This design was run with modified .lib files in place of the original ASAP7 PDK's. Gate delays, capacitances and power were changed (see the excerpt below), so these are not the results of the original ASAP7. The PDK's .lef, .gds and wire RC files are unchanged.

==> src/rtl/clock_ratio_monitor.sv <==
// Measures period and high phase of i_div_clk in i_ref_clk cycles and checks them against i_exp_ratio.
// Optional build macro CLK_MON_SYNC_EN puts a 2-flop synchronizer in front of the edge detector.
module clock_ratio_monitor #(
   parameter int RATIO_WD = 8,
   parameter int LOCK_CNT = 4
) (
   input  logic                i_ref_clk,
   input  logic                i_rst,
   input  logic                i_en,
   input  logic                i_div_clk,
   input  logic [RATIO_WD-1:0] i_exp_ratio,
   output logic [RATIO_WD-1:0] o_meas_ratio,
   output logic [RATIO_WD-1:0] o_meas_high,
   output logic                o_meas_valid,
   output logic                o_locked,
   output logic                o_err,
   output logic                o_timeout,
   output logic [1:0]          o_dbg_state
);

   localparam int MW = $clog2(LOCK_CNT + 1);
   localparam logic [RATIO_WD-1:0] ALL_ONES = '1;
   localparam logic [MW-1:0]       LOCK_MAX = MW'(LOCK_CNT);

   typedef enum logic [1:0] {
      ST_IDLE      = 2'd0,
      ST_WAIT_RISE = 2'd1,
      ST_MEAS_HIGH = 2'd2,
      ST_MEAS_LOW  = 2'd3
   } state_t;

   logic r_s;
   logic r_s_d;

`ifdef CLK_MON_SYNC_EN
   logic r_sync;
   always_ff @(posedge i_ref_clk or posedge i_rst) begin
      if (i_rst) begin
         r_sync <= 1'b0;
         r_s    <= 1'b0;
      end else begin
         r_sync <= i_div_clk;
         r_s    <= r_sync;
      end
   end
`else
   always_ff @(posedge i_ref_clk or posedge i_rst) begin
      if (i_rst) r_s <= 1'b0;
      else       r_s <= i_div_clk;
   end
`endif

   always_ff @(posedge i_ref_clk or posedge i_rst) begin
      if (i_rst) r_s_d <= 1'b0;
      else       r_s_d <= r_s;
   end

   logic w_rise;
   logic w_fall;
   logic w_active;
   assign w_rise   = r_s & ~r_s_d;
   assign w_fall   = ~r_s & r_s_d;
   assign w_active = i_en && (i_exp_ratio >= RATIO_WD'(2));

   state_t              r_state;
   logic [RATIO_WD-1:0] r_cnt;
   logic [RATIO_WD-1:0] r_high_len;
   logic [MW-1:0]       r_match_cnt;
   logic [RATIO_WD-1:0] r_meas_ratio;
   logic [RATIO_WD-1:0] r_meas_high;
   logic                r_meas_valid;
   logic                r_locked;
   logic                r_err;
   logic                r_timeout;

   state_t              w_state_nxt;
   logic [RATIO_WD-1:0] w_cnt_nxt;
   logic [RATIO_WD-1:0] w_high_nxt;
   logic [MW-1:0]       w_match_nxt;
   logic [RATIO_WD-1:0] w_meas_ratio_nxt;
   logic [RATIO_WD-1:0] w_meas_high_nxt;
   logic                w_valid_nxt;
   logic                w_locked_nxt;
   logic                w_err_nxt;
   logic                w_timeout_nxt;
   logic                w_count;

   // Period is one bit wider so an overlong period is detected instead of wrapping.
   logic [RATIO_WD:0]   w_period;
   logic                w_ovf;
   logic                w_match;
   logic [RATIO_WD-1:0] w_cnt_inc;
   logic [MW-1:0]       w_match_inc;
   assign w_period    = {1'b0, r_high_len} + {1'b0, r_cnt};
   assign w_ovf       = w_period[RATIO_WD];
   assign w_match     = !w_ovf && (w_period[RATIO_WD-1:0] == i_exp_ratio);
   assign w_cnt_inc   = r_cnt + 1'b1;
   assign w_match_inc = (r_match_cnt == LOCK_MAX) ? LOCK_MAX : r_match_cnt + 1'b1;

   always_comb begin
      w_state_nxt      = r_state;
      w_cnt_nxt        = r_cnt;
      w_high_nxt       = r_high_len;
      w_match_nxt      = r_match_cnt;
      w_meas_ratio_nxt = r_meas_ratio;
      w_meas_high_nxt  = r_meas_high;
      w_valid_nxt      = 1'b0;
      w_locked_nxt     = r_locked;
      w_err_nxt        = 1'b0;
      w_timeout_nxt    = 1'b0;
      w_count          = 1'b0;
      if (!w_active || r_state == ST_IDLE) begin
         w_state_nxt  = w_active ? ST_WAIT_RISE : ST_IDLE;
         w_cnt_nxt    = '0;
         w_high_nxt   = '0;
         w_match_nxt  = '0;
         w_locked_nxt = 1'b0;
      end else begin
         case (r_state)
            ST_WAIT_RISE: begin
               if (w_rise) begin
                  w_cnt_nxt   = RATIO_WD'(1);
                  w_state_nxt = ST_MEAS_HIGH;
               end else begin
                  w_count = 1'b1;
               end
            end
            ST_MEAS_HIGH: begin
               if (w_fall) begin
                  w_high_nxt  = r_cnt;
                  w_cnt_nxt   = RATIO_WD'(1);
                  w_state_nxt = ST_MEAS_LOW;
               end else begin
                  w_count = 1'b1;
               end
            end
            ST_MEAS_LOW: begin
               if (w_rise) begin
                  w_meas_ratio_nxt = w_ovf ? ALL_ONES : w_period[RATIO_WD-1:0];
                  w_meas_high_nxt  = r_high_len;
                  w_valid_nxt      = 1'b1;
                  w_cnt_nxt        = RATIO_WD'(1);
                  w_state_nxt      = ST_MEAS_HIGH;
                  if (w_match) begin
                     w_match_nxt  = w_match_inc;
                     w_locked_nxt = (w_match_inc == LOCK_MAX);
                  end else begin
                     w_err_nxt    = 1'b1;
                     w_match_nxt  = '0;
                     w_locked_nxt = 1'b0;
                  end
               end else begin
                  w_count = 1'b1;
               end
            end
            default: w_state_nxt = ST_IDLE;
         endcase
      end
      // Edges take priority: the timeout only fires on a cycle with no qualifying edge.
      if (w_count) begin
         if (w_cnt_inc == ALL_ONES) begin
            w_timeout_nxt = 1'b1;
            w_cnt_nxt     = '0;
            w_match_nxt   = '0;
            w_locked_nxt  = 1'b0;
            w_state_nxt   = ST_WAIT_RISE;
         end else begin
            w_cnt_nxt = w_cnt_inc;
         end
      end
   end

   always_ff @(posedge i_ref_clk or posedge i_rst) begin
      if (i_rst) begin
         r_state      <= ST_IDLE;
         r_cnt        <= '0;
         r_high_len   <= '0;
         r_match_cnt  <= '0;
         r_meas_ratio <= '0;
         r_meas_high  <= '0;
         r_meas_valid <= 1'b0;
         r_locked     <= 1'b0;
         r_err        <= 1'b0;
         r_timeout    <= 1'b0;
      end else begin
         r_state      <= w_state_nxt;
         r_cnt        <= w_cnt_nxt;
         r_high_len   <= w_high_nxt;
         r_match_cnt  <= w_match_nxt;
         r_meas_ratio <= w_meas_ratio_nxt;
         r_meas_high  <= w_meas_high_nxt;
         r_meas_valid <= w_valid_nxt;
         r_locked     <= w_locked_nxt;
         r_err        <= w_err_nxt;
         r_timeout    <= w_timeout_nxt;
      end
   end

   assign o_meas_ratio = r_meas_ratio;
   assign o_meas_high  = r_meas_high;
   assign o_meas_valid = r_meas_valid;
   assign o_locked     = r_locked;
   assign o_err        = r_err;
   assign o_timeout    = r_timeout;
   assign o_dbg_state  = r_state;

endmodule

==> config.mk <==
export PLATFORM = asap7
export DESIGN_NAME = clock_ratio_monitor
export DESIGN_NICKNAME = d
export VERILOG_FILES = /design/src/rtl/clock_ratio_monitor.sv
export SDC_FILE = /design/constraint.sdc
export NUM_CORES = 1
export LEC_CHECK = 0
export BUFFER_PORTS_ARGS = -buffer_cell BUFx2_ASAP7_75t_R
export CAP_MARGIN = 25
export CORE_ASPECT_RATIO = 0.5
export CORE_MARGIN = 2
export CORE_UTILIZATION = 53
export CORNER = WC
export DETAILED_ROUTE_END_ITERATION = 7
export PLACE_DENSITY = 0.78
export SYNTH_ARGS = -nofsm -noshare
export SYNTH_HDL_FRONTEND = slang
export SYNTH_SLANG_ARGS = --single-unit
export WC_NLDM_LIB_FILES = /design/modified/asap7sc7p5t_AO_RVT_SS_nldm_211120.lib /design/modified/asap7sc7p5t_INVBUF_RVT_SS_nldm_220122.lib /design/modified/asap7sc7p5t_OA_RVT_SS_nldm_211120.lib /design/modified/asap7sc7p5t_SIMPLE_RVT_SS_nldm_211120.lib /design/modified/asap7sc7p5t_SEQ_RVT_SS_nldm_220123.lib
==> constraint.sdc <==
# times in ps, capacitances in fF
create_clock -name i_ref_clk -period 350 [get_ports i_ref_clk]
set_input_delay 52.5 -clock i_ref_clk [delete_from_list [all_inputs] [get_ports i_ref_clk]]
set_output_delay 52.5 -clock i_ref_clk [all_outputs]
set_load 2 [all_outputs]
==> asap7_excerpts/config.mk <==
# From asap7/config.mk (excerpt)
# A value set with ?= is a default, which the design's own settings replace.
export DONT_USE_CELLS          = *x1p*_ASAP7* *xp*_ASAP7*
export DONT_USE_CELLS          += SDF* ICG*
export PLACE_DENSITY ?= 0.60
export MIN_ROUTING_LAYER       ?= M2
export MIN_CLK_ROUTING_LAYER   ?= M4
export MAX_ROUTING_LAYER       ?= M7
==> asap7_excerpts/tech.lef <==
# From asap7/lef/asap7_tech_1x_201209.lef (excerpt)
LAYER M2
  TYPE ROUTING ;
  DIRECTION HORIZONTAL ;
  WIDTH 0.018 ;
  PITCH 0.045 0.036 ;
END M2
LAYER M3
  TYPE ROUTING ;
  DIRECTION VERTICAL ;
  PITCH 0.036 ;
  WIDTH 0.018 ;
END M3
LAYER M4
  TYPE ROUTING ;
  DIRECTION HORIZONTAL ;
  PITCH 0.048 ;
  WIDTH 0.024 ;
END M4
LAYER M5
  TYPE ROUTING ;
  DIRECTION VERTICAL ;
  PITCH 0.048 ;
  WIDTH 0.024 ;
END M5
LAYER M6
  TYPE ROUTING ;
  DIRECTION HORIZONTAL ;
  PITCH 0.064 ;
  WIDTH 0.032 ;
END M6
LAYER M7
  TYPE ROUTING ;
  DIRECTION VERTICAL ;
  PITCH 0.064 ;
  WIDTH 0.032 ;
  TYPE ROUTING ;
  DIRECTION VERTICAL ;
END M7
# From asap7/lef/asap7sc7p5t_28_R_1x_220121a.lef (excerpt)
SITE asap7sc7p5t
  CLASS CORE ;
  SIZE 0.054 BY 0.270 ;
END asap7sc7p5t
==> asap7_excerpts/setRC.tcl <==
# From asap7/setRC.tcl (excerpt)
# Resistance in kohm and capacitance in fF, per um of wire. Final timing uses extracted values instead.
set_layer_rc -layer M2 -resistance 4.62311E-02 -capacitance 1.84542E-01
set_layer_rc -layer M3 -resistance 3.63251E-02 -capacitance 1.53955E-01
set_layer_rc -layer M4 -resistance 2.03083E-02 -capacitance 1.89434E-01
set_layer_rc -layer M5 -resistance 1.93005E-02 -capacitance 1.71593E-01
set_layer_rc -layer M6 -resistance 1.18619E-02 -capacitance 1.76146E-01
set_layer_rc -layer M7 -resistance 1.25311E-02 -capacitance 1.47030E-01
set_wire_rc -signal -resistance 3.23151E-02 -capacitance 1.73323E-01
set_wire_rc -clock -resistance 5.13971E-02 -capacitance 1.44549E-01
==> asap7_excerpts/modified/cells.lib <==
/* modified .lib: these are not the original PDK's values */
/* An excerpt, not the whole library; the values are the modified ones that the flow read. It holds,
   for a selection of cell families, the type with the most instances after synthesis of run 1. It
   also covers part of the worst setup path after layout of run 1. Delay tables are given for some
   arcs of that path, cut to the rows and columns near its slews and loads. Of an arc's conditions,
   only those that set its delay on the path are kept. The other tables are samples, cut to their
   first index points. All files have the units and conditions of the first. Other cells, attributes
   and tables are omitted. */
/* /design/modified/asap7sc7p5t_AO_RVT_SS_nldm_211120.lib (modified) */
library (asap7sc7p5t_AO_RVT_SS_nldm_211120) {
  delay_model : table_lookup;
  capacitive_load_unit (1,ff);
  leakage_power_unit : "1pW";
  time_unit : "1ps";
  voltage_unit : "1V";
  input_threshold_pct_fall : 50;
  input_threshold_pct_rise : 50;
  nom_voltage : 0.63;
  output_threshold_pct_fall : 50;
  output_threshold_pct_rise : 50;
  slew_lower_threshold_pct_fall : 10;
  slew_lower_threshold_pct_rise : 10;
  slew_upper_threshold_pct_fall : 90;
  slew_upper_threshold_pct_rise : 90;
  lu_table_template (delay_template_7x7_x1) {
    variable_1 : input_net_transition;
    variable_2 : total_output_net_capacitance;
  }
  cell (AO21x1_ASAP7_75t_R) {
    area : 0.08748;
    leakage_power () {
      value : 1834.91;
    }
    pin (Y) {
      direction : output;
      function : "(A1 * A2) + (B)";
      timing () {
        related_pin : "A1";
        timing_sense : positive_unate;
        timing_type : combinational;
        cell_rise (delay_template_7x7_x1) {
          index_1 ("5, 10");
          index_2 ("0.72, 1.44");
          values ( \
            "15.9448, 19.3377", \
            "16.7607, 20.1557" \
          );
        }
      }
    }
    pin (A1) {
      direction : input;
      capacitance : 0.560812;
    }
    pin (A2) {
      direction : input;
      capacitance : 0.575795;
    }
    pin (B) {
      direction : input;
      capacitance : 0.576764;
    }
  }
}
/* /design/modified/asap7sc7p5t_INVBUF_RVT_SS_nldm_220122.lib (modified) */
library (asap7sc7p5t_INVBUF_RVT_SS_nldm_211120) {
  lu_table_template (delay_template_7x7_x1) {
    variable_1 : input_net_transition;
    variable_2 : total_output_net_capacitance;
  }
  power_lut_template (power_template_7x7_x1) {
    variable_1 : input_transition_time;
    variable_2 : total_output_net_capacitance;
  }
  cell (BUFx2_ASAP7_75t_R) {
    area : 0.0729;
    leakage_power () {
      value : 1169.26;
    }
    pin (Y) {
      direction : output;
      function : "A";
      timing () {
        related_pin : "A";
        timing_sense : positive_unate;
        timing_type : combinational;
        cell_rise (delay_template_7x7_x1) {
          index_1 ("5, 10, 20");
          index_2 ("1.44, 2.88");
          values ( \
            "18.3053, 22.2786", \
            "19.7281, 23.7192", \
            "22.4228, 26.3778" \
          );
        }
      }
    }
    pin (A) {
      direction : input;
      capacitance : 0.5065;
    }
  }
  cell (INVx1_ASAP7_75t_R) {
    area : 0.04374;
    leakage_power () {
      value : 813.232;
    }
    pin (Y) {
      direction : output;
      function : "!A";
      timing () {
        related_pin : "A";
        timing_sense : negative_unate;
        timing_type : combinational;
        cell_fall (delay_template_7x7_x1) {
          index_1 ("80, 160");
          index_2 ("0.72, 1.44");
          values ( \
            "15.9882, 21.2882", \
            "21.6356, 28.9541" \
          );
        }
      }
      internal_power () {
        related_pin : "A";
        rise_power (power_template_7x7_x1) {
          index_1 ("5, 10, 20");
          index_2 ("0.72, 1.44, 2.88");
          values ( \
            "0.0671149, 0.068151, 0.0688875", \
            "0.0651963, 0.0666731, 0.0675413", \
            "0.062998, 0.064019, 0.065107" \
          );
        }
      }
    }
    pin (A) {
      direction : input;
      capacitance : 0.758183;
    }
  }
}
/* /design/modified/asap7sc7p5t_OA_RVT_SS_nldm_211120.lib (modified) */
library (asap7sc7p5t_OA_RVT_SS_nldm_211120) {
  lu_table_template (delay_template_7x7_x1) {
    variable_1 : input_net_transition;
    variable_2 : total_output_net_capacitance;
  }
  power_lut_template (power_template_7x7_x1) {
    variable_1 : input_transition_time;
    variable_2 : total_output_net_capacitance;
  }
  cell (OA21x2_ASAP7_75t_R) {
    area : 0.10206;
    leakage_power () {
      value : 1672.11;
    }
    pin (Y) {
      direction : output;
      function : "(A1 * B) + (A2 * B)";
      timing () {
        related_pin : "A2";
        timing_sense : positive_unate;
        timing_type : combinational;
        cell_rise (delay_template_7x7_x1) {
          index_1 ("10, 20, 40");
          index_2 ("1.44, 2.88, 5.76");
          values ( \
            "23.3533, 27.7069, 35.2981", \
            "25.8183, 30.1277, 37.7048", \
            "30.5582, 34.849, 42.4018" \
          );
        }
      }
      internal_power () {
        related_pin : "B";
        when : "(!A1 * A2)";
        rise_power (power_template_7x7_x1) {
          index_1 ("5, 10");
          index_2 ("1.44, 2.88, 5.76");
          values ( \
            "0.122512, 0.127894, 0.132908", \
            "0.120798, 0.12599, 0.131091" \
          );
        }
      }
    }
    pin (A1) {
      direction : input;
      capacitance : 0.477095;
    }
    pin (A2) {
      direction : input;
      capacitance : 0.504919;
    }
    pin (B) {
      direction : input;
      capacitance : 0.494395;
    }
  }
}
/* /design/modified/asap7sc7p5t_SIMPLE_RVT_SS_nldm_211120.lib (modified) */
library (asap7sc7p5t_SIMPLE_RVT_SS_nldm_211120) {
  lu_table_template (delay_template_7x7_x1) {
    variable_1 : input_net_transition;
    variable_2 : total_output_net_capacitance;
  }
  cell (AND2x2_ASAP7_75t_R) {
    area : 0.08748;
    leakage_power () {
      value : 2529.48;
    }
    pin (Y) {
      direction : output;
      function : "(A * B)";
    }
    pin (A) {
      direction : input;
      capacitance : 0.443021;
    }
    pin (B) {
      direction : input;
      capacitance : 0.485484;
    }
  }
  cell (AND4x2_ASAP7_75t_R) {
    area : 0.11664;
    pin (Y) {
      direction : output;
      function : "(A * B * C * D)";
      timing () {
        related_pin : "A";
        timing_sense : positive_unate;
        timing_type : combinational;
        cell_rise (delay_template_7x7_x1) {
          index_1 ("5, 10, 20");
          index_2 ("1.44, 2.88, 5.76, 11.52");
          values ( \
            "26.9192, 31.1085, 37.8238, 49.3644", \
            "27.5146, 31.6849, 38.4226, 50.0517", \
            "28.833, 32.985, 39.7197, 51.2696" \
          );
        }
      }
    }
    pin (A) {
      direction : input;
      capacitance : 0.546399;
    }
    pin (B) {
      direction : input;
      capacitance : 0.505044;
    }
    pin (C) {
      direction : input;
      capacitance : 0.501451;
    }
    pin (D) {
      direction : input;
      capacitance : 0.518947;
    }
  }
  cell (FAx1_ASAP7_75t_R) {
    area : 0.20412;
    pin (CON) {
      direction : output;
      function : "(!A * !B) + (!A * !CI) + (!B * !CI)";
      timing () {
        related_pin : "B";
        timing_sense : negative_unate;
        timing_type : combinational;
        when : "(!A * CI)";
        cell_rise (delay_template_7x7_x1) {
          index_1 ("5, 10, 20");
          index_2 ("1.44, 2.88");
          values ( \
            "36.4469, 52.8947", \
            "37.4767, 54.0154", \
            "39.9098, 56.7664" \
          );
        }
      }
    }
    pin (SN) {
      direction : output;
      function : "(A * B * !CI) + (A * !B * CI) + (!A * B * CI) + (!A * !B * !CI)";
    }
    pin (A) {
      direction : input;
      capacitance : 2.1354;
    }
    pin (B) {
      direction : input;
      capacitance : 2.33651;
    }
    pin (CI) {
      direction : input;
      capacitance : 1.77305;
    }
  }
  cell (MAJx2_ASAP7_75t_R) {
    area : 0.13122;
    leakage_power () {
      value : 1722.02;
    }
    pin (Y) {
      direction : output;
      function : "(A * B) + (A * C) + (B * C)";
    }
    pin (A) {
      direction : input;
      capacitance : 0.705968;
    }
    pin (B) {
      direction : input;
      capacitance : 1.32871;
    }
    pin (C) {
      direction : input;
      capacitance : 1.12093;
    }
  }
  cell (NAND2x1_ASAP7_75t_R) {
    area : 0.08748;
    leakage_power () {
      value : 846.517;
    }
    pin (Y) {
      direction : output;
      function : "(!A) + (!B)";
      timing () {
        related_pin : "A";
        timing_sense : negative_unate;
        timing_type : combinational;
        cell_rise (delay_template_7x7_x1) {
          index_1 ("5, 10, 20");
          index_2 ("0.72, 1.44, 2.88");
          values ( \
            "7.5481, 9.9415, 14.6274", \
            "8.3772, 10.7912, 15.4965", \
            "10.1611, 12.5604, 17.266" \
          );
        }
      }
    }
    pin (A) {
      direction : input;
      capacitance : 0.998891;
    }
    pin (B) {
      direction : input;
      capacitance : 0.9984;
    }
  }
  cell (NOR2x1_ASAP7_75t_R) {
    area : 0.08748;
    leakage_power () {
      value : 730.366;
    }
    pin (Y) {
      direction : output;
      function : "(!A * !B)";
      timing () {
        related_pin : "A";
        timing_sense : negative_unate;
        timing_type : combinational;
        cell_rise (delay_template_7x7_x1) {
          index_1 ("5, 10, 20");
          index_2 ("0.72, 1.44");
          values ( \
            "6.8329, 9.11145", \
            "7.63263, 9.92809", \
            "9.01708, 11.3297" \
          );
        }
      }
    }
    pin (A) {
      direction : input;
      capacitance : 1.06243;
    }
    pin (B) {
      direction : input;
      capacitance : 1.07989;
    }
  }
  cell (OR2x2_ASAP7_75t_R) {
    area : 0.08748;
    leakage_power () {
      value : 974.927;
    }
    pin (Y) {
      direction : output;
      function : "(A) + (B)";
      timing () {
        related_pin : "A";
        timing_sense : positive_unate;
        timing_type : combinational;
        cell_fall (delay_template_7x7_x1) {
          index_1 ("5, 10, 20");
          index_2 ("1.44, 2.88, 5.76");
          values ( \
            "19.1603, 21.9746, 26.6324", \
            "19.9054, 22.7345, 27.3899", \
            "21.2824, 24.1106, 28.7613" \
          );
        }
      }
    }
    pin (A) {
      direction : input;
      capacitance : 0.56291;
    }
    pin (B) {
      direction : input;
      capacitance : 0.579317;
    }
  }
  cell (TIEHIx1_ASAP7_75t_R) {
    area : 0.04374;
    leakage_power () {
      value : 0.733538;
    }
    pin (H) {
      direction : output;
      function : "1";
    }
  }
  cell (XNOR2x2_ASAP7_75t_R) {
    area : 0.16038;
    leakage_power () {
      value : 2853.57;
    }
    pin (Y) {
      direction : output;
      function : "(A * B) + (!A * !B)";
      timing () {
        related_pin : "A";
        timing_sense : negative_unate;
        timing_type : combinational;
        when : "!B";
        cell_rise (delay_template_7x7_x1) {
          index_1 ("5, 10");
          index_2 ("1.44, 2.88, 5.76");
          values ( \
            "23.0649, 25.8418, 30.9444", \
            "23.777, 26.554, 31.6571" \
          );
        }
      }
    }
    pin (A) {
      direction : input;
      capacitance : 0.784906;
    }
    pin (B) {
      direction : input;
      capacitance : 0.747148;
    }
  }
}
/* /design/modified/asap7sc7p5t_SEQ_RVT_SS_nldm_220123.lib (modified) */
library (asap7sc7p5t_SEQ_RVT_SS_nldm_220123) {
  lu_table_template (delay_template_7x7) {
    variable_1 : input_net_transition;
    variable_2 : total_output_net_capacitance;
  }
  power_lut_template (passive_power_template_7x1) {
    variable_1 : input_transition_time;
  }
  cell (DFFASRHQNx1_ASAP7_75t_R) {
    area : 0.37908;
    leakage_power () {
      value : 3844.21;
    }
    pin (QN) {
      direction : output;
      function : "IQN";
      timing () {
        related_pin : "CLK";
        timing_sense : non_unate;
        timing_type : rising_edge;
        cell_fall (delay_template_7x7) {
          index_1 ("10, 20, 40");
          index_2 ("0.72, 1.44");
          values ( \
            "56.7024, 63.1706", \
            "59.2565, 65.7085", \
            "64.0212, 70.4725" \
          );
        }
      }
    }
    pin (CLK) {
      direction : input;
      capacitance : 0.412283;
      internal_power () {
        when : "(!D * !RESETN * !SETN * !QN)";
        rise_power (passive_power_template_7x1) {
          index_1 ("5, 10");
          values ( \
            "0.161324, 0.160129" \
          );
        }
      }
    }
    pin (D) {
      direction : input;
      capacitance : 0.50142;
    }
    pin (RESETN) {
      direction : input;
      capacitance : 0.668824;
    }
    pin (SETN) {
      direction : input;
      capacitance : 0.975089;
    }
    ff (IQN,IQNN) {
      clear : "!SETN";
      clocked_on : "CLK";
      next_state : "!D";
      preset : "!RESETN";
    }
  }
}
Results with the modified .lib:
### Cells and area after synthesis of run 1, for the excerpt's cell types

Cells by type:

| cell | count | total area (µm²) |
|---|---|---|
| DFFASRHQNx1 | 43 | 16.300 |
| INVx1 | 42 | 1.837 |
| NAND2x1 | 21 | 1.837 |
| OA21x2 | 19 | 1.939 |
| BUFx2 | 17 | 1.239 |
| XNOR2x2 | 11 | 1.764 |
| AND2x2 | 10 | 0.875 |
| AO21x1 | 9 | 0.787 |
| OR2x2 | 9 | 0.787 |
| NOR2x1 | 6 | 0.525 |
| MAJx2 | 3 | 0.394 |
| FAx1 | 1 | 0.204 |
| AND4x2 | 1 | 0.117 |
| TIEHIx1 | 1 | 0.044 |
| other types (21) | 73 | 9.156 |
| all cells | 266 | 37.806 |

### Worst setup path after layout of run 1, arc by arc

Loads are pin plus wire capacitance. Wire resistance can move a delay away from a plain table lookup.

| launch | value |
|---|---|
| kind | register to register |
| launch clock arrival | 59.6 ps |

Arcs:

| cell | arc | edges | input wire delay (ps) | input transition (ps) | fanout | load capacitance (fF) | cell delay (ps) |
|---|---|---|---|---|---|---|---|
| DFFASRHQNx1 | CLK to QN | rise to fall | 0.0 | 26.2 | 2 | 1.14 | 64.5 |
| OR2x2 | B to Y | fall to fall | 0.0 | 27.7 | 1 | 2.37 | 24.0 |
| FAx1 | B to CON | fall to rise | 0.1 | 12.1 | 2 | 2.09 | 45.4 |
| INVx1 | A to Y | rise to fall | 0.2 | 80.7 | 2 | 1.29 | 20.2 |
| MAJx2 | A to Y | fall to fall | 0.1 | 21.4 | 2 | 1.78 | 39.9 |
| OA21x2 | A2 to Y | fall to fall | 0.3 | 18.7 | 2 | 1.87 | 31.0 |
| OR2x2 | A to Y | fall to fall | 0.2 | 15.1 | 2 | 1.60 | 20.9 |
| XNOR2x2 | A to Y | fall to rise | 0.2 | 10.0 | 1 | 0.66 | 22.2 |
| AND4x2 | A to Y | rise to rise | 0.1 | 7.5 | 5 | 3.56 | 32.7 |
| OA21x2 | B to Y | rise to rise | 0.7 | 23.8 | 1 | 0.77 | 25.1 |
| OA21x2 | A2 to Y | rise to rise | 0.1 | 10.8 | 1 | 0.58 | 20.9 |

| end of the path | value |
|---|---|
| arrival | 408.3 ps |
| required time | 390.5 ps |
| setup slack | -17.8 ps |

Results with the modified .lib:
==> impl_summary.md, run 1 <==
STA
Based on the critical path, the design can be clocked at up to 2720 MHz. The number of hold-slack violations in the final timing report was 0. In the final timing run, aggregate negative setup slack is -62.2 ps. The count of endpoints failing setup in the final report is 4.

The final count of pins violating max slew is 0. Setup repair after global routing could not meet its margin everywhere. The worst setup skew after layout is 3.84 ps. In the finished design, the share of the clock period the worst path needs comes to 1.05.

The minimum setup slack in the final design is -17.8 ps. The headroom to the max-slew limit is 0.517. After layout, the minimum clock period comes to between 300 and 400 ps. The slew of the pin with the lowest slew margin is approximately 150 ps.

Place
Summing all placed instances gives a cell area of roughly 43 um^2. The cell count after placement is just under 400. The count of input and output buffers is 33. The HPWL reported at the end of detailed placement is around 550 um. Timing analysis after detailed placement gives a worst setup slack of -11.7 ps.

The placer's final routability congestion estimate is 0.569.

Floorplanning
The die covers 159 um^2. The initial core utilization is 0.561. The floorplan step set the die height to ~10 um. For this design the top-level I/O count stands at 34. The placeable core area is between 60 and 70 um^2. In this run the core area contains 21 standard-cell rows. The floorplan step set the die width to roughly 16 um.

Clocking
The cell chosen for the clock root is BUFx4_ASAP7_75t_R. TritonCTS built the clock tree. The TritonCTS sink count is 43.

The clock-pin slew reported for the worst setup and hold paths after clock tree synthesis is around 26 ps. The H-tree was split into 2 levels. The maximum buffer depth of the clock tree is 2. The later pin in the worst-skew pair is clocked with a latency of between 60 and 70 ps. The number of clock buffers added by TritonCTS is 5.

Worst hold path
The startpoint identified for the worst hold timing path is i_div_clk. The path with the worst hold slack has its endpoint at r_s$_DFF_PP0_. The worst hold path depth is 2. The worst hold path belongs to the class primary input to register.

Critical path
The cell type of the slowest stage on the worst timing path is DFFASRHQNx1_ASAP7_75t_R. The category of the worst setup path launch point is a register. In this run the critical register-to-register path is launched from r_cnt[0]$_DFF_PP0_.

The most numerous cell type found on the critical path is OA21x2_ASAP7_75t_R. Across all register-to-register paths, the minimum setup slack is -18 ps. The sum of buffers and inverters on the critical path is 1. The class of the most critical setup path is register to register. Among cell families on the critical path, the largest total delay comes from adder cells.

The arrival time at the worst endpoint is 408 ps. The worst stage delay on the critical path is around 64 ps. The endpoint identified for the worst register-to-register timing path is r_match_cnt[2]$_DFF_PP0_.

The number of cells on the worst reg-to-reg path is 10. The endpoint required time on the critical path is approximately 400 ps. Walking the worst path, the cells encountered are OR2x2, FAx1, INVx1, MAJx2, OA21x2, OR2x2, XNOR2x2, AND4x2, OA21x2, OA21x2. The largest driver fanout on the critical path is 5. STA classifies the critical path endpoint as a register.

Synth
For this run, the number of Yosys warnings is 1. The biggest area contributor in the post-synthesis netlist is DFFASRHQNx1_ASAP7_75t_R. The share of the synthesized area in the top cell type is 0.431. The flip-flop and latch count after synthesis is between 40 and 50. Of all flip-flops after synthesis, the portion carrying an async set or reset was 1.00. By area the synthesized netlist is led by DFFASRHQNx1_ASAP7_75t_R (43%), OA21x2_ASAP7_75t_R (5.1%), INVx1_ASAP7_75t_R (4.9%).

The cell area that synthesis handed to floorplanning was ~38 um^2. Among all flip-flop cells after synthesis, the most frequent one is DFFASRHQNx1_ASAP7_75t_R. The number of unique standard cell types used by synthesis is 35. The share of synthesized area occupied by flip-flops and latches is 0.431.

A synthesized cell averages around 0.14 um^2. The instance count of the mapped netlist is around 270.

Global route
The first-pass GRT wire length is 1150 um. For this run the aggregate overflow at the end of global routing stands at 0. In the global route stage, overall resource usage came out at 0.0558.

The number of global-route vias before repair is approximately 2,400. Entering global routing, the biggest net connects 44 pins.

Power and ir drop
The share of power burned in the clock network is 0.412. Power spread over the standard cell area amounts to around 3500 mW/mm^2. The worst-case IR drop observed on VDD is roughly 1.7 mV.

The net switching power is about 0.000055 W. The net switching share of the total power is 0.356. Summed over all cells, the static leakage comes to ~420 nW. Internal power comes to 0.0000996 W. The share of power burned in combinational logic is 0.177. The proportion of power drawn by flip-flops and latches is 0.410.

Route
After detailed routing, the average wire length per cell comes to between 1.5 and 2 um. The DRC violation total after the first TritonRoute iteration is between 80 and 90. The average vias per placed instance is between 6 and 7. The count of nets left with antenna violations once routing finished came out at 0. In the detailed route, the total length drawn on M4 is about 86 um.

Summing over every cut layer, the via total after detailed routing is around 2,600. The final layout contains routed wiring with a total length of around 710 um. The detailed-routed wire length on M3 is 321 um. In the final routing, the length of wire on M2 measures about 290 um. The first detailed-routing pass took 3 iterations. For this run, design rule violations remaining after detail routing come to 0.

Final layout
The final standard cell count with taps included and fillers excluded is a little under 400. The area growth from synthesis to layout is 17.6%. The sequential cell area in the final layout is around 16 um^2. The count of inserted antenna diode cells is 0. The share of post-route cells with drive strength above 1 is 0.416. In the final layout, the multi-input gates occupy roughly 18 um^2. The number of nets in the layout is 368. After routing the design area is roughly 44 um^2. The number of filler cells placed in the layout is ~370.

Job
The number of violations of the max-capacitance limit is 0.

Outcome
The final reports fail on negative setup slack. The run finished, with violations left.
## worst reg2reg max path: cells and delay by family (launching register included)
| family | cells | stage delay [ps] |
|---|---|---|
| and+or+nand+nor | 3 | 78 |
| xor gates and xnor gates | 1 | 22 |
| DFF | 1 | 64 |
| adders and majority gates | 2 | 85 |
| buffers and inverters | 1 | 20 |
| AOI/OAI and AO/OA | 3 | 78 |
## registers in the layout, indices dropped and copies added, names as in the netlist
register,count
o_meas_ratio,8
r_s,1
r_cnt,8
o_meas_high,8
r_high_len,8
r_match_cnt,3
o_timeout,1
r_s_d,1
o_meas_valid,1
o_dbg_state,2
o_locked,1
o_err,1
## metal layers
metal | share of wire | track usage | up-vias
M7 | 0 | 0 | -
M6 | 0 | 0 | 0
M5 | 0.018 | 0.0110 | 0
M4 | 0.12 | 0.0239 | 23
M3 | 0.45 | 0.100 | 176
M2 | 0.41 | 0.139 | 1442
M1 | - | - | 991
## worst max-delay path by stage
stage                                          from                        to  cells after the start
after floorplan                  r_cnt[0]$_DFF_PP0_  r_match_cnt[1]$_DFF_PP0_                     12
after global placement    r_high_len[1]$_DFFE_PP0P_  r_match_cnt[1]$_DFF_PP0_                      9
after detailed placement  r_high_len[1]$_DFFE_PP0P_  r_match_cnt[1]$_DFF_PP0_                      9
after CTS                        r_cnt[0]$_DFF_PP0_  r_match_cnt[2]$_DFF_PP0_                     10
after global routing             r_cnt[0]$_DFF_PP0_  r_match_cnt[1]$_DFF_PP0_                     10
final                            r_cnt[0]$_DFF_PP0_  r_match_cnt[2]$_DFF_PP0_                     10
## repair_timing
item	4_1_cts	5_1_grt
gates cloned	0	0
resized for setup	0	1
hold buffers	1	0
setup endpoints to repair	4	5
pin swaps	1	0
endpoints found under the hold margin	1	0
setup buffers	2	0
## Yosys cell counts (all sizes together) (6+ instances only)
| master | n |
|---|---|
| NAND2 | 21 |
| OA21 | 19 |
| INV | 42 |
| OA211 | 15 |
| XNOR2 | 14 |
| NOR2 | 6 |
| AND3 | 10 |
| AOI22 | 8 |
| OR2 | 9 |
| BUF | 21 |
| XOR2 | 8 |
| OR3 | 9 |
| DFFASRHQN | 43 |
| AND2 | 10 |
| AO21 | 9 |
## power groups by stage
| stage | Combinational (W) | Sequential, W | Clock (W) |
|---|---|---|---|
| final | 0.0000276 | 0.0000638 | 0.0000641 |
| after global routing | 0.0000295 | 0.0000640 | 0.0000686 |
| after CTS | 0.0000278 | 0.0000638 | 0.0000649 |
| after detailed placement | 0.0000276 | 0.0000652 | 0 |
| after global placement | 0.0000273 | 0.0000651 | 0 |
| after floorplan | 0.0000193 | 0.0000650 | 0 |
## kinds of logic (layout without fill, tap and decap cells)
family	count (synthesis)	count (layout)	share of synthesized area
adders and majority gates	4	4	0.0158
buffers and inverters	63	111	0.0953
DFF	43	43	0.431
AOI/OAI and AO/OA	60	60	0.188
xor gates and xnor gates	22	22	0.0949
other	1	43	0.00116
and+or+nand+nor	73	73	0.174
## area by class of cell
cell class / instances / area share
clock buffer: 7 / 0.0177
tap: 42 / 0.0276
timing repair buffer: 61 / 0.101
inverter: 42 / 0.0413
sequential: 43 / 0.367
tie: 43 / 0.0423
clock inverter: 1 / 0.00164
multi-input combinational: 159 / 0.402
## placed cells by master (no fill, tap or decap), types with 2 or more instances in the layout
cell type,n
XNOR2x1_ASAP7_75t_R,3
OA211x2_ASAP7_75t_R,15
DFFASRHQNx1_ASAP7_75t_R,43
AO21x1_ASAP7_75t_R,9
TIEHIx1_ASAP7_75t_R,43
MAJx2_ASAP7_75t_R,3
OR3x1_ASAP7_75t_R,9
NAND2x1_ASAP7_75t_R,21
OA21x2_ASAP7_75t_R,19
BUFx4_ASAP7_75t_R,5
AND2x2_ASAP7_75t_R,10
NOR2x1_ASAP7_75t_R,6
BUFx3_ASAP7_75t_R,3
OAI21x1_ASAP7_75t_R,2
XOR2x2_ASAP7_75t_R,7
AOI211x1_ASAP7_75t_R,2
OR4x1_ASAP7_75t_R,3
AOI22x1_ASAP7_75t_R,8
INVx1_ASAP7_75t_R,42
OR2x2_ASAP7_75t_R,9
BUFx2_ASAP7_75t_R,59
AND3x1_ASAP7_75t_R,10
XNOR2x2_ASAP7_75t_R,11
## stage by stage
step                power (W)   util  hold slack (ps)
finish               0.000155  0.660             11.2
global route         0.000162  0.660             8.43
CTS                  0.000157  0.660             10.6
detailed placement  0.0000928  0.644             56.3
global placement    0.0000924  0.644             55.7
floorplan           0.0000842      -             39.5
(Power assumes the default switching activity.)
==> run 2, diff against run 1 <==
==> constraint.sdc (replaced) <==
# times in ps, capacitances in fF
create_clock -name i_ref_clk -period 350 [get_ports i_ref_clk]
set_input_delay 17.5 -clock i_ref_clk [delete_from_list [all_inputs] [get_ports i_ref_clk]]
set_output_delay 17.5 -clock i_ref_clk [all_outputs]
set_load 2 [all_outputs]
Results with the modified .lib:
==> impl_summary.md, run 2 (synthesis results as in run 1) <==
STA
The worst hold slack after final layout is 7.43 ps (-3.75 ps). The slew of the pin with the lowest slew margin was 147 ps (-7.05 ps). The minimum setup slack in the final design is -18.5 ps (-0.719 ps). The minimum clock period after layout is 369 ps (+0.719 ps).

The final clock period utilization by the worst path is 1.05 (+0.00205). The worst setup skew after layout is 3.56 ps (-0.273 ps). The number of hold-slack violations in the final timing report is 0 (unchanged).

The final count of pins violating max slew is 0 (unchanged). The highest achievable clock rate is 2710 MHz (-0.20%). The headroom to the max-slew limit is 0.539 (+0.0220).

Setup repair after global routing could not meet its margin everywhere. The count of endpoints failing setup in the final report is 4 (unchanged).

Outcome
The checks that failed: negative setup slack. The run finished, with violations left.

Final layout
The count of inserted antenna diode cells is 0 (unchanged). The utilization after layout was 0.665 (+0.00476). The share of post-route cells with drive strength above 1 is 0.421 (+0.00488). The area growth from synthesis to layout is 18.4%.

The number of nets in the layout is 371 (+0.82%). The leading cell type in the layout, fill and taps excluded is BUFx2_ASAP7_75t_R. The area of all placed cells without fillers was 44.8 um^2 (+0.72%). Leaving out fill and tap cells, the most frequent cells in the layout are BUFx2_ASAP7_75t_R (60), DFFASRHQNx1_ASAP7_75t_R (43), TIEHIx1_ASAP7_75t_R (43).

Place
The count of input and output buffers was 33 (unchanged). The instance area after placement was 43.4 um^2 (about the same). The pre-CTS worst setup slack came to -11.4 ps (+0.346 ps). The placer's final routability congestion estimate is 0.543 (-4.5%).

The HPWL reported at the end of detailed placement was 561 um (+2.2%).

Floorplanning
The number of placement rows is 21 (unchanged). The die boundary width came to 15.9 um (unchanged). The initial core utilization is 0.561 (unchanged).

The height of the chip is 9.97 um (unchanged). The placeable core area is 67.4 um^2 (unchanged). The die area is 159 um^2 (unchanged). The I/O pin count is 34 (unchanged).

Critical path
The worst register-to-register path begins at r_cnt[0]$_DFF_PP0_. The capturing element type of the critical path is a register. The endpoint required time on the critical path is 389 ps (-2 ps). The largest driver fanout on the critical path is 5 (unchanged). The setup slack of the most critical reg-to-reg path is -19 ps (about the same). The arrival time at the worst endpoint is 407 ps (about the same). The first element of the critical path is r_cnt[0]$_DFF_PP0_. In this run the critical register-to-register path is captured at r_match_cnt[2]$_DFF_PP0_. By startpoint and endpoint, the worst setup path is classified as register to register. The number of cells on the worst reg-to-reg path is 8 (-2). The category of the worst setup path launch point is a register.

Clocking
The CTS H-tree depth is 2 (unchanged). The total CTS buffers was 5 (unchanged). The cell chosen for the clock root is BUFx4_ASAP7_75t_R. The maximum buffer depth of the clock tree came to 2 (unchanged).

The clock insertion delay at the later pin of the skew report is 59 ps (about the same). The clock-pin slew reported for the worst setup and hold paths after clock tree synthesis is 26 ps (about the same). TritonCTS built the clock tree.

The TritonCTS sink count is 43 (unchanged).

Route
The detailed-route via count is 2,583 (-1.9%). The number of optimization iterations in the first detailed-route pass came to 4 (+1). The routed wire length per instance came to 1.75 um (-2.0%). The average vias per placed instance came to 6.44 (-2.6%). The overall routed net length is 702 um (-1.3%).

The remaining routing DRC violations was 0 (unchanged). The DRC violation total after the first TritonRoute iteration was 61 (-26%). The number of nets with antenna violations after routing is 0 (unchanged).

Job
The number of violations of the max-capacitance limit came to 0 (unchanged).

Global route
The overall routing resource usage is 0.0551 (-0.000701). The largest net degree at the start of global routing is 44 (unchanged). The residual overflow from global routing is 0 (unchanged).

The first-pass GRT wire length is 1150 um (about the same). The number of global-route vias before repair was 2,415 (+0.12%).

Power and ir drop
The power density over the cells was 3530 mW/mm^2 (+0.85%). The static leakage came to 422 nW (+0.65%). The post-layout total power is 0.000158 W (+1.6%). The peak ir drop on the vdd network is 2.20 mV (+29%).

Worst hold path
The min-delay analysis places its worst path in the category primary input to asynchronous set/reset pin.
run 2: cell types whose count changed in the layout (fill, tap and decap cells not counted):
cell	previous run	this run
INVx3_ASAP7_75t_R	1	0
BUFx8_ASAP7_75t_R	0	2
BUFx2_ASAP7_75t_R	59	60
BUFx10_ASAP7_75t_R	1	0
BUFx3_ASAP7_75t_R	3	5
run 2: through the flow:
stage,std cells,TNS (ps)
2_1_floorplan,308,-102
3_3_place_gp,387,-16.7
3_5_place_dp,387,-34.3
4_1_cts,400,-51.2
5_1_grt,401,-98.2
6_report,401,-66.5
run 2: area by class of cell:
cell class                      count  area (um^2)
Inverter                           42         1.84
Tap cell                           42         1.22
Timing Repair Buffer               64         4.74
Sequential cell                    43         16.3
Multi-Input combinational cell    159         17.9
Fill cell                         347         22.6
Clock buffer                        8        0.933
Tie cell                           43         1.88
run 2: where the power goes:
part,internal (W),switching (W)
combinational,0.0000113,0.0000163
clock,0.0000322,0.0000339
sequential,0.0000606,0.00000314
total,0.000104,0.0000533
run 2: worst max-delay path, stage by stage, from the launching register on:
cell and delay, ps:
DFFASRHQNx1_ASAP7_75t_R 65, OR2x2_ASAP7_75t_R 23, FAx1_ASAP7_75t_R 87, XNOR2x2_ASAP7_75t_R 31, AND4x1_ASAP7_75t_R 24, AND5x1_ASAP7_75t_R 33
AND4x2_ASAP7_75t_R 37, OA21x2_ASAP7_75t_R 25, OA21x2_ASAP7_75t_R 21
run 2: timing repair:
| action | in CTS | in global routing |
|---|---|---|
| pin swaps | 4 | 1 |
| setup buffers | 1 | 1 |
| hold buffers | 4 | 0 |
| hold endpoints to repair | 2 | 0 |
| setup endpoints to repair | 4 | 5 |
| resized for setup | 1 | 1 |
run 2: worst max path at each step:
stage                                     to  slack [ps]  cells after the start
floorplan           r_match_cnt[1]$_DFF_PP0_         -40                     12
global placement    r_match_cnt[2]$_DFF_PP0_          -6                      9
detailed placement  r_match_cnt[1]$_DFF_PP0_         -11                      9
CTS                 r_match_cnt[2]$_DFF_PP0_         -15                      9
global route        r_match_cnt[1]$_DFF_PP0_         -27                      9
finish              r_match_cnt[2]$_DFF_PP0_         -19                      8
run 2: per-layer routing:
| metal | vias to the layer above | GRT usage | routed length [um] | part of all wire |
|---|---|---|---|---|
| M7 | - | 0 | 0 | 0 |
| M6 | 0 | 0 | 0 | 0 |
| M5 | 0 | 0.00995 | 15 | 0.021 |
| M4 | 17 | 0.0239 | 89 | 0.13 |
| M3 | 168 | 0.0993 | 322 | 0.46 |
| M2 | 1400 | 0.137 | 275 | 0.39 |
| M1 | 998 | - | - | - |
==> run 3, diff against run 2 <==
Settings changed: CORE_UTILIZATION 53 to 38, PLACE_DENSITY 0.78 to unset.
Results with the modified .lib:
==> impl_summary.md, run 3 (synthesis results as in run 1) <==
STA
The count of endpoints failing setup in the final report is 4 (unchanged). The number of hold-slack violations in the final timing report is 0 (unchanged). The minimum clock period after layout is 361 ps (-7.86 ps).

The worst hold slack after final layout is 1.71 ps (-5.71 ps). The headroom to the max-slew limit is 0.446 (-0.0933). The highest achievable clock rate is 2770 MHz (+2.2%). Setup repair after global routing could not meet its margin everywhere.

The minimum setup slack in the final design is -10.7 ps (+7.86 ps). The slew of the pin with the lowest slew margin came to 177 ps (+29.9 ps). The final clock period utilization by the worst path is 1.03 (-0.0225).

The worst setup skew after layout is 4.09 ps (+0.526 ps). The final count of pins violating max slew is 0 (unchanged).

Final layout
In the layout the commonest cells are BUFx2_ASAP7_75t_R (62), DFFASRHQNx1_ASAP7_75t_R (43), TIEHIx1_ASAP7_75t_R (43). Compared with the post-synthesis result, the final layout area differs by 19.0%. The area of all placed cells without fillers is 45.0 um^2 (+0.46%). The count of inserted antenna diode cells was 0 (unchanged). The number of nets in the layout is 373 (+0.54%).

Leaving out fill and tap cells, the most frequent cell in the layout is BUFx2_ASAP7_75t_R. The final standard cell count with taps included and fillers excluded was 411 (+2.5%). The share of post-route cells with drive strength above 1 is 0.424 (+0.00321).

Critical path
Traced cell by cell, the critical path runs through FAx1, INVx1, MAJx2, OA21x2, OR2x2, XNOR2x2, AND4x2, AO21x1, OA211x2. On the critical path, the stage with the largest delay is an instance of DFFASRHQNx1_ASAP7_75t_R. The arrival time at the worst endpoint is 401 ps (-6 ps). The setup slack of the most critical reg-to-reg path came to -11 ps (+8 ps). The worst setup path is launched from a register.

The sum of buffers and inverters on the critical path was 1 (+1). The worst stage delay on the critical path was 79 ps (-8 ps). STA classifies the critical path endpoint as a register.

The endpoint required time on the critical path is 390 ps (+2 ps). The cell family contributing the most delay on the critical path is adder cells. The class of the most critical setup path is register to register. The largest driver fanout on the critical path is 5 (unchanged).

Outcome
The run finished, with violations left. The final reports fail on negative setup slack.

Place
The placer's final routability congestion estimate came to 0.542 (-0.18%). The pre-CTS worst setup slack is -11.3 ps (+0.0373 ps). The cell count after placement came to 397 (+2.6%). The count of input and output buffers was 33 (unchanged). The instance area after placement is 43.8 um^2 (+0.91%). The HPWL reported at the end of detailed placement is 579 um (+3.1%).

Job
The number of violations of the max-capacitance limit came to 0 (unchanged).

Floorplanning
The initial core utilization came to 0.399 (-0.162). The die area came to 200 um^2 (+26%). The number of placement rows is 25 (+19%). The die boundary width is 18.1 um (+14%). The height of the chip came to 11.1 um (+11%).

The I/O pin count is 34 (unchanged). The placeable core area came to 94.8 um^2 (+41%).

Global route
The number of global-route vias before repair is 2,373 (-1.7%). The largest net degree at the start of global routing is 26 (-41%). The first-pass GRT wire length came to 1180 um (+2.2%).

The overall routing resource usage is 0.0452 (-0.00996). The residual overflow from global routing is 0 (unchanged).

Clocking
The CTS H-tree depth is 2 (unchanged). The TritonCTS sink count was 43 (unchanged). The clock-pin slew reported for the worst setup and hold paths after clock tree synthesis was 30 ps (+5 ps). The clock insertion delay at the later pin of the skew report is 61 ps (+2 ps). Clock tree synthesis selected as its root buffer the cell BUFx4_ASAP7_75t_R. TritonCTS built the clock tree.

The maximum buffer depth of the clock tree came to 2 (unchanged). The total CTS buffers came to 5 (unchanged).

Power and ir drop
The power density over the cells is 3370 mW/mm^2 (-4.4%). The static leakage came to 424 nW (+0.29%). The peak ir drop on the vdd network was 1.23 mV (-44%).

The post-layout total power was 0.000152 W (-4.0%).

Route
The routed wire length per instance is 1.75 um (-0.21%). The detailed-route via count is 2,605 (+0.85%). The remaining routing DRC violations is 0 (unchanged). The number of nets with antenna violations after routing is 0 (unchanged). The average vias per placed instance is 6.34 (-1.6%).

The DRC violation total after the first TritonRoute iteration was 73 (+20%). The number of optimization iterations in the first detailed-route pass is 3 (-1). The overall routed net length was 718 um (+2.3%).

Worst hold path
The worst min-delay path class is primary input to asynchronous set/reset pin.
[run 3: cell count changes in the layout (fill, tap and decap cells not counted), sizes merged]
cell / before / now
BUF: 72 / 71
INV: 42 / 45
[run 3: layout make-up]
| class | count | area (um^2) |
|---|---|---|
| fill | 510 | 49.8 |
| timing repair buffer | 66 | 4.90 |
| tie | 43 | 1.88 |
| tap | 50 | 1.46 |
| clock inverter | 3 | 0.233 |
| sequential | 43 | 16.3 |
| multi-input combinational | 159 | 17.9 |
| inverter | 42 | 1.84 |
| clock buffer | 5 | 0.510 |
[run 3: repair_timing]
action                                  in CTS  in global routing
hold endpoints to repair                     2                  0
setup buffers                                2                  0
endpoints found under the setup margin       4                  5
resized for setup                            1                  0
hold buffers                                 4                  0
[run 3: layer usage]
| metal | part of all wire | GRT usage | routed length [um] | vias to the layer above |
|---|---|---|---|---|
| M6 | 0 | 0 | 0 | 0 |
| M1 | - | - | - | 1001 |
| M5 | 0.025 | 0.0109 | 18 | 0 |
| M4 | 0.10 | 0.0176 | 72 | 21 |
| M3 | 0.43 | 0.0794 | 310 | 143 |
| M7 | 0 | 0 | 0 | - |
| M2 | 0.44 | 0.113 | 317 | 1440 |
[run 3: path summary, 6_finish.rpt]
check / startpoint / end / cells after the start
min in group i_ref_clk: i_div_clk / r_s$_DFF_PP0_ / 4
worst min-delay path: i_rst / o_timeout$_DFF_PP0_ / 2
max in group asynchronous: i_rst / r_high_len[7]$_DFFE_PP0P_ / 3
worst max register to register: r_high_len[1]$_DFFE_PP0P_ / r_match_cnt[1]$_DFF_PP0_ / 9
worst max-delay path: r_high_len[1]$_DFFE_PP0P_ / r_match_cnt[1]$_DFF_PP0_ / 9
worst min register to register: o_meas_ratio[2]$_DFFE_PP0P_ / o_meas_ratio[2]$_DFFE_PP0P_ / 1
[run 3: per-stage QoR]
| stage | setup TNS [ps] | utilization |
|---|---|---|
| final | -37.9 | 0.475 |
| after global routing | -76.3 | 0.475 |
| after CTS | -45.8 | 0.475 |
| after detailed placement | -37.0 | 0.462 |
| after global placement | -16.0 | 0.462 |
| after floorplan | -102 | - |
[run 3: power by group]
part           internal, W  switching, W  total [W]
clock            0.0000197     0.0000402  0.0000598
combinational    0.0000114     0.0000164  0.0000281
sequential       0.0000605    0.00000308  0.0000636
total            0.0000916     0.0000596   0.000152
[run 3: worst register-to-register path, stage by stage (launching register included)]
cell and delay (ps):
DFFASRHQNx1_ASAP7_75t_R 79, FAx1_ASAP7_75t_R 49, INVx1_ASAP7_75t_R 20, MAJx2_ASAP7_75t_R 40, OA21x2_ASAP7_75t_R 31, OR2x2_ASAP7_75t_R 21
XNOR2x2_ASAP7_75t_R 22, AND4x2_ASAP7_75t_R 33, AO21x1_ASAP7_75t_R 18, OA211x2_ASAP7_75t_R 28
